File: config.mk
export PLATFORM = asap7
export DESIGN_NAME = branch_unit
export DESIGN_NICKNAME = d
export VERILOG_FILES = /design/src/rtl/branches_pkg.sv /design/src/rtl/branch_stats.sv /design/src/rtl/branch_unit.sv
export SDC_FILE = /design/constraint.sdc
export NUM_CORES = 1
export LEC_CHECK = 0
export ABC_AREA = 0
export BUFFER_PORTS_ARGS = -buffer_cell BUFx4_ASAP7_75t_R
export CORE_AREA = 1 1 9.4 9.6
export CORNER = BC
export DETAILED_ROUTE_END_ITERATION = 6
export DIE_AREA = 0 0 10.4 10.6
export PLACE_DENSITY = 0.72
export SLEW_MARGIN = 20
export SYNTH_ARGS = -nofsm -noshare
export SYNTH_HDL_FRONTEND = slang
export SYNTH_HIERARCHICAL = 1
export SYNTH_MINIMUM_KEEP_SIZE = 0
export SYNTH_SLANG_ARGS = --single-unit
File: constraint.sdc
# times in ps, capacitances in fF
create_clock -name clk -period 731 [get_ports clk]
set_clock_uncertainty 10 [all_clocks]
set_input_delay 146.2 -clock clk [delete_from_list [all_inputs] [get_ports clk]]
set_output_delay 146.2 -clock clk [all_outputs]
set_load 1 [all_outputs]
File: src/rtl/branches_pkg.sv
// Shared branch types: comparison encodings follow RISC-V funct3.
// Used by branch_unit and branch_stats.
package branches_pkg;

    typedef enum logic [2:0] {
        BR_EQ  = 3'b000,
        BR_NE  = 3'b001,
        BR_LT  = 3'b100,
        BR_GE  = 3'b101,
        BR_LTU = 3'b110,
        BR_GEU = 3'b111
    } branch_op_e;

    localparam int          CNT_W   = 32;
    localparam logic [31:0] CNT_MAX = 32'hFFFF_FFFF;

endpackage

File: src/rtl/branch_stats.sv
// Saturating branch / taken-branch event counters.
// Present only in builds with BRANCH_UNIT_STATS_EN defined.
module branch_stats
    import branches_pkg::*;
(
    input  logic             clk,
    input  logic             rst_n,
    input  logic             i_clr,
    input  logic             i_inc_branch,
    input  logic             i_inc_taken,
    output logic [CNT_W-1:0] o_branch_cnt,
    output logic [CNT_W-1:0] o_taken_cnt
);

    logic [CNT_W-1:0] r_branch_cnt;
    logic [CNT_W-1:0] r_taken_cnt;

    // Clear wins over increment; counts stick at all-ones.
    always_ff @(posedge clk or negedge rst_n) begin
        if (!rst_n) begin
            r_branch_cnt <= '0;
            r_taken_cnt  <= '0;
        end else if (i_clr) begin
            r_branch_cnt <= '0;
            r_taken_cnt  <= '0;
        end else begin
            if (i_inc_branch && (r_branch_cnt != CNT_MAX))
                r_branch_cnt <= r_branch_cnt + 1'b1;
            if (i_inc_taken && (r_taken_cnt != CNT_MAX))
                r_taken_cnt <= r_taken_cnt + 1'b1;
        end
    end

    assign o_branch_cnt = r_branch_cnt;
    assign o_taken_cnt  = r_taken_cnt;

endmodule

File: src/rtl/branch_unit.sv
// Conditional-branch comparator with registered decision.
// Optional statistics counters enabled by macro BRANCH_UNIT_STATS_EN.
module branch_unit
    import branches_pkg::*;
#(
    parameter int WIDTH = 32
) (
    input  logic             clk,
    input  logic             rst_n,
    input  logic [WIDTH-1:0] src_a,
    input  logic [WIDTH-1:0] src_b,
    input  logic             is_branch,
    input  branch_op_e       branch_op,
    output logic             branch_taken,
    output logic             branch_taken_q,
    input  logic             stats_clr,
    output logic [31:0]      branch_cnt,
    output logic [31:0]      taken_cnt
);

    logic w_eq;
    logic w_lt;
    logic w_ltu;
    logic w_cond;
    logic r_taken_q;

    assign w_eq  = (src_a == src_b);
    assign w_lt  = ($signed(src_a) < $signed(src_b));
    assign w_ltu = (src_a < src_b);

    // Encodings 010/011 fall to default and never take.
    always_comb begin
        w_cond = 1'b0;
        case (branch_op)
            BR_EQ:   w_cond = w_eq;
            BR_NE:   w_cond = !w_eq;
            BR_LT:   w_cond = w_lt;
            BR_GE:   w_cond = !w_lt;
            BR_LTU:  w_cond = w_ltu;
            BR_GEU:  w_cond = !w_ltu;
            default: w_cond = 1'b0;
        endcase
    end

    assign branch_taken = is_branch && w_cond;

    always_ff @(posedge clk or negedge rst_n) begin
        if (!rst_n)
            r_taken_q <= 1'b0;
        else
            r_taken_q <= branch_taken;
    end

    assign branch_taken_q = r_taken_q;

`ifdef BRANCH_UNIT_STATS_EN
    branch_stats u_stats (
        .clk          (clk),
        .rst_n        (rst_n),
        .i_clr        (stats_clr),
        .i_inc_branch (is_branch),
        .i_inc_taken  (branch_taken),
        .o_branch_cnt (branch_cnt),
        .o_taken_cnt  (taken_cnt)
    );
`else
    logic w_unused_stats_clr;
    assign w_unused_stats_clr = stats_clr;
    assign branch_cnt = '0;
    assign taken_cnt  = '0;
`endif

endmodule

# After elaboration in Yosys (flattened, before gate mapping)
# Cells that the tools add are included.
# Widths: inputs -> output; s select.
# op_classes
addsub	0
mul	0
n_div	0
n_lt_le_gt_ge	2
n_eq_ne	6
n_shift	0
n_mux	1
n_bitwise	0
n_reduce_logical	5
# op_table
op	n
$lt 32x32->1	2
$eq 32x32->1	1
$eq 3x3->1 const B	4
$pmux 1 s6	1
$eq 3x1->1 const B	1
$logic_not 1->1	3
$logic_not 3->1	1
$logic_and 1x1->1	1
# word_totals
reg_bits	1
latchBits	0
ram_bits	0
rom_bits	0
mem_count	0

# Longest topological paths before layout
# Gate-level depths: netlist (run 1).
# logic_depth
depth_word	4
ltp_mapped	9
ltp_nobuf	9

# Least setup slack after synthesis (run 1)
# OpenSTA, ideal clock, no wires.
# synth_path
path_kind	input-to-output
startpoint	input src_b[30]
endpoint	output branch_taken
t_arrival_ps	320.7
slack_ps	254.1
cell_stages	9
path_buffers	0
path_cell_list	XOR2x2 OR4x2 OR4x1 AO21x1 AND3x1 OA211x2 AO21x2 XNOR2x1 OAI21x1
# synth_between
elab_chain_len	4
elab_cells_between_ends	8
classes_between	order compare: 2; eq/ne: 1; mux: 1; reduce/logical: 4
# synth_rtl
item	line	source
from (decl)	branch_unit.sv:11	input logic [WIDTH-1:0] src_b,
$lt 32x32->1 (tied with other cells)	branch_unit.sv:29	assign w_ltu = (src_a < src_b);
$logic_not 1->1 (on tied branches)	branch_unit.sv:40, branch_unit.sv:36, branch_unit.sv:38	
$pmux 1 s6 *	branch_unit.sv:34	case (branch_op)
$logic_and 1x1->1 *	branch_unit.sv:45	assign branch_taken = is_branch && w_cond;
to (decl)	branch_unit.sv:14	output logic branch_taken,
# Mark *: on every way between the ends. The rest lies on a longest branch, timed or not.

# Worst setup path in the final report (run 1)
# layout_path
startpoint	input src_a[30]
endpoint	output branch_taken
# layout_between
elab_chain_len	4
elab_cells_between_ends	8
classes_between	order compare: 2; eq/ne: 1; mux: 1; reduce/logical: 4
# layout_rtl
item	line	source
from (decl)	branch_unit.sv:10	input logic [WIDTH-1:0] src_a,
$lt 32x32->1 (tied with other cells)	branch_unit.sv:29	
$logic_not 1->1 (on tied branches)	branch_unit.sv:40, branch_unit.sv:36, branch_unit.sv:38	
$pmux 1 s6 *	branch_unit.sv:34	
$logic_and 1x1->1 *	branch_unit.sv:45	
# Marked as above.

==> metrics.md, run 1 <==
| Metric | Value |
|---|---|
| Status | `finished clean` |
| Asr flop ratio synth | `100%` |
| Layout cell share with drive strength beyond 1 | `46.1%` |
| Final Slew Violations | `0` |
| Routed WL | `roughly 570 um` |
| Router iterations before antenna repair | `3` |
| Die Y | `around 11 um` |
| Clk slew on worst S/H paths | `roughly 0.13 ps` |
| Worst setup startpoint | `src_a[30]` |
| WP buf/inv | `2` |
| Critical Path End | `branch_taken` |
| Overflow after GRT | `0` |
| Setup TNS Final | `0 ps` |
| Post-CTS Resized | `0` |
| Register area share after synthesis | `1.33%` |
| Seq cells post-synth | `1` |
| Synth Flop Type | `DFFASRHQNx1` |
| Gate power share | `97.3%` |
| Crit Path Category | `in2out` |
| Post-CTS Hold Fix Bufs | `0` |
| Ports | `between 100 and 150` |
| PortBufs | `71` |
| Worst Path Required | `between 500 and 600 ps` |
| Delay-heaviest family, CP | `compound AO/OA/AOI/OAI gates` |
| Filler cell count | `between 300 and 400` |
| Commonest cells post-synth | `BUFx2 (66), INVx1 (42), XNOR2x2 (26)` |
| Synth top area share | `approximately 17%` |
| GRT Overall Usage | `roughly 5.9%` |
| DP Area | `~35 um2` |
| Final net count | `around 420` |
| CP cell instances | `BUFx4 > XOR2x2 > OR4x2 > OR5x1 > OA22x2 > OA211x2 > AO21x2 > XNOR2x1 > OAI21x1 > BUFx4` |
| Max reg flops | `1` |
| Layout Cells excl Fill | `just over 400` |
| # setup viols final | `0` |
| Period utilisation layout | `a little under three quarters` |
| Leading area contributor after synthesis | `BUFx2` |
| Pleak | `21.3 nW` |
| Yosys synthesis warning count | `32` |
| Maximum VDD drop | `~0.29 mV` |
| First-pass GRT wire length | `922 um` |
| Worst slew margin | `approximately 89%` |
| Routed via count | `2,298` |
| Synth area leaders | `BUFx2 (17%), XNOR2x2 (15%), AO31x2 (7.4%)` |
| Mapped cell area | `between 20 and 30 um2` |
| Max FO, Critical Path | `4` |
| Routed length per instance | `about 1.4 um` |
| Yosys cell types | `37` |
| Part of the power in the clock network | `0%` |
| Vias in the first global route | `roughly 2,400` |
| RSZ-0062 raised after global routing | `false` |
| Post-route cell area | `about 35 um2` |
| Area grow syn2layout | `24.6%` |
| Synthesized instance count | `~280` |
| Placed Instances | `just over 400` |
| Critical Path Source Type | `input port` |
| Number of buffers added for setup after CTS | `0` |
| Worst path depth | `10` |
| Least-Margin Pin Slew | `approximately 36 ps` |
| Sequential power share | `between 2 and 3%` |
| Vias per inst | `between 5 and 6` |
| Net Sw Frac | `between 40% and 50%` |
| Most frequent cell after synthesis | `BUFx2` |
| Count of final hold-check violations | `0` |
| Internal | `~0.039 mW` |
| # DRC | `0` |
| Critical path capture point type | `output pin` |
| CP max-delay cell | `OR4x2` |
| Hold Path Class | `in2async` |
| Largest net degree at the start of global routing | `7` |
| Starting density of the core | `40.6%` |
| Power per cell area | `~1800 nW/um2` |
| Starting DRT DRC Count | `21` |
| Die W | `~10 um` |
| Psw | `roughly 0.027 mW` |
| Die ar. | `110 um2` |
| Crit path time final | `roughly 520 ps` |
| Routed Antenna Nets | `0` |
| Mean area per synthesized cell | `just over 0.1 um2` |
| Rows | `31` |
| DP HPWL | `538 um` |
| Max Cap Viol | `0` |
| ANT cells | `0` |
| CP most frequent cell | `BUFx4` |
| Final GP Congestion | `about 0.55` |
| Max incr delay on CP | `35 ps` |
| Crit path arrival time | `around 370 ps` |
| Core Area | `between 70 and 80 um2` |
| Fmax | `~1900 MHz` |
[per-stage QoR]
stage	setup slack (ps)	power, mW	util [%]	hold slack [ps]
detailed placement	208	0.0653	50.6	133
global route	203	0.0685	50.6	133
floorplan	254	0.0510	-	119
global placement	208	0.0650	50.6	133
CTS	208	0.0655	50.6	133
finish	208	0.0655	50.6	133
[worst min-delay path by stage]
stage               start              to  slack [ps]  depth (start not counted)
floorplan           rst_n  branch_taken_q         119                          0
global placement    rst_n  branch_taken_q         133                          1
detailed placement  rst_n  branch_taken_q         133                          1
CTS                 rst_n  branch_taken_q         133                          1
global route        rst_n  branch_taken_q         133                          1
finish              rst_n  branch_taken_q         133                          1
[layout by cell type, fill, tap and decap left out, types with 5 or more instances in the layout]
cell type,count
AO31x2,9
INVx1,42
XOR2x2,12
NAND2x1,5
AND2x2,11
AO21x1,18
BUFx4,71
AO22x1,5
OA211x2,7
OAI21x1,5
TIELOx1,64
AND3x1,10
AND4x1,7
XNOR2x2,26
MAJx2,7
[power groups by stage]
| stage | sequential, mW | clock, mW | combinational (mW) |
|---|---|---|---|
| floorplan | 0.00173 | 0 | 0.0493 |
| global placement | 0.00174 | 0 | 0.0633 |
| detailed placement | 0.00174 | 0 | 0.0636 |
| CTS | 0.00174 | 0 | 0.0637 |
| global route | 0.00175 | 0 | 0.0667 |
| finish | 0.00174 | 0 | 0.0638 |
[cell type report]
type	count	area (um2)	area share, %
inverters	42	1.84	5.18
tie cells	65	2.84	8.02
well taps	62	1.81	5.10
repair buffers	71	7.25	20.4
multi-input cells	166	21.3	60.2
flip-flops and latches	1	0.379	1.07
[kinds of logic (layout without fill, tap and decap cells)]
| group | count (synthesis) | in the layout | synth area share (%) |
|---|---|---|---|
| fa+ha+maj | 7 | 7 | 3.23 |
| simple gates | 52 | 52 | 17.6 |
| flops | 1 | 1 | 1.33 |
| other cells | 2 | 65 | 0.308 |
| xor+xnor | 39 | 39 | 22.0 |
| buf+inv | 108 | 113 | 23.4 |
| compound gates | 68 | 68 | 32.1 |
[routing by layer]
layer  global-route usage, %  wire (um)  vias up
M1                         -          -      959
M6                         0          0        0
M4                      2.54         72       64
M2                      12.7        210     1117
M3                      10.6        218      158
M5                      3.39         66        0
M7                         0          0        -
Power figures use the tool's default switching activity.
==> inputs of run 2 (changes only) <==
Clock period 731 ps to 510 ps, I/O delays scaled along.
==> metrics.md, run 2 (synthesis gave the netlist of run 1 again) <==
| Metric | Value |
|---|---|
| # setup viols final | `0` |
| Die W | `between 10 and 15 um` |
| Routed length per instance | `1.39 um` |
| PortBufs | `71` |
| Final Slew Violations | `0` |
| Layout cell share with drive strength beyond 1 | `between 40 and 50%` |
| Starting density of the core | `between 40% and 50%` |
| Commonest non-fill, non-tap cell in the layout | `BUFx4` |
| Max Cap Viol | `0` |
| Final GP Congestion | `around 0.55` |
| WP buf/inv | `2` |
| Crit path time final | `around 430 ps` |
| Die ar. | `roughly 110 um2` |
| Delay-heaviest family, CP | `compound AO/OA/AOI/OAI gates` |
| Area grow syn2layout | `24.6%` |
| Gate power share | `a little over nine tenths` |
| Overflow after GRT | `0` |
| Max incr delay on CP | `approximately 35 ps` |
| CP cell instances | `BUFx4 > XOR2x2 > OR4x2 > OR5x1 > OA22x2 > OA211x2 > AO21x2 > XNOR2x1 > OAI21x1 > BUFx4` |
| Period utilisation layout | `a little under nine tenths` |
| WL M4 | `between 60 and 70 um` |
| Ports | `~140` |
| Post-CTS Hold Fix Bufs | `0` |
| Largest net degree at the start of global routing | `7` |
| Hold Path Class | `in2async` |
| Maximum VDD drop | `~0.42 mV` |
| Vias in the first global route | `around 2,400` |
| Worst setup startpoint | `src_a[30]` |
| Setup TNS Final | `0 ps` |
| Final net count | `~420` |
| Number of buffers added for setup after CTS | `0` |
| Status | `finished clean` |
| Fmax | `around 2300 MHz` |
| Pleak | `around 21 nW` |
| Least-Margin Pin Slew | `between 30 and 40 ps` |
| Worst Path Required | `398 ps` |
| Critical Path Source Type | `input port` |
| Post-CTS Resized | `0` |
| Layout Cells excl Fill | `between 400 and 500` |
| ANT cells | `0` |
| CP max-delay cell | `OR4x2` |
| Power per cell area | `2650 nW/um2` |
| Max reg flops | `1` |
| Clk slew on worst S/H paths | `approximately 0.3 ps` |
| Part of the power in the clock network | `0%` |
| Die Y | `approximately 11 um` |
| Rows | `31` |
| Crit path arrival time | `roughly 320 ps` |
| Routed Antenna Nets | `0` |
| Internal | `between 0.05 and 0.06 mW` |
| DP HPWL | `540 um` |
| Router iterations before antenna repair | `2` |
| Core Area | `70.1 um2` |
| M2 wire length | `roughly 210 um` |
| First-pass GRT wire length | `approximately 940 um` |
| Count of final hold-check violations | `0` |
| Routed WL | `between 500 and 600 um` |
| RSZ-0062 raised after global routing | `false` |
| Most frequent cells in the layout | `BUFx4 (71), TIELOx1 (64), INVx1 (42)` |
| Critical path capture point type | `output pin` |
| # DRC | `0` |
| Routed wl M3 | `222 um` |
| Psw | `about 0.038 mW` |
| Worst slew margin | `a little under 90%` |
| GRT Overall Usage | `~6.0%` |
| CP most frequent cell | `BUFx4` |
| Crit Path Category | `in2out` |
| Sequential power share | `around 2.7%` |
| Net Sw Frac | `just over 40%` |
| Max FO, Critical Path | `4` |
| Placed Instances | `slightly above 400` |
| Vias per inst | `about 5.7` |
| Routed via count | `2,310` |
| Starting DRT DRC Count | `22` |
run 2: cell counts in the layout (fill, tap and decap cells not counted):
No cell type changed its count.
run 2: power by group through the flow:
stage / clock network, mW / registers (mW) / logic (mW)
2_1_floorplan: 0 / 0.00248 / 0.0706
3_3_place_gp: 0 / 0.00249 / 0.0907
3_5_place_dp: 0 / 0.00249 / 0.0912
4_1_cts: 0 / 0.00249 / 0.0914
5_1_grt: 0 / 0.00251 / 0.0957
6_report: 0 / 0.00249 / 0.0915
run 2: how the worst max path moves through the flow:
stage                    to  slack (ps)  cells past startpoint
3_5_place_dp   branch_taken          76                     11
6_report       branch_taken          76                     10
4_1_cts        branch_taken          75                     11
2_1_floorplan  branch_taken         121                      9
3_3_place_gp   branch_taken          76                     11
5_1_grt        branch_taken          70                     11
run 2: final cells by class:
class / count / area [um2]
fillers: 411 / 34.6
inverters: 42 / 1.84
multi-input cells: 166 / 21.3
flip-flops and latches: 1 / 0.379
well taps: 62 / 1.81
tie cells: 65 / 2.84
repair buffers: 71 / 7.25
run 2: per-layer routing:
| layer | GRT usage [%] | vias up | share of wire, % |
|---|---|---|---|
| M1 | - | 959 | - |
| M2 | 12.9 | 1129 | 37 |
| M3 | 10.9 | 158 | 39 |
| M4 | 2.43 | 64 | 12 |
| M5 | 3.31 | 0 | 11 |
| M6 | 0 | 0 | 0 |
| M7 | 0 | - | 0 |
run 2: metrics by stage:
stage               hold WS, ps  setup WS [ps]  cell area [um2]  total power [mW]  util (%)
CTS                        88.6           75.3             35.4            0.0939      50.6
global route               88.6           69.6             35.4            0.0983      50.6
detailed placement         88.6           75.9             35.4            0.0937      50.6
global placement           88.5           76.3             35.4            0.0932      50.6
finish                     88.4           76.1             35.4            0.0939      50.6
floorplan                  75.1            121             31.2            0.0731         -
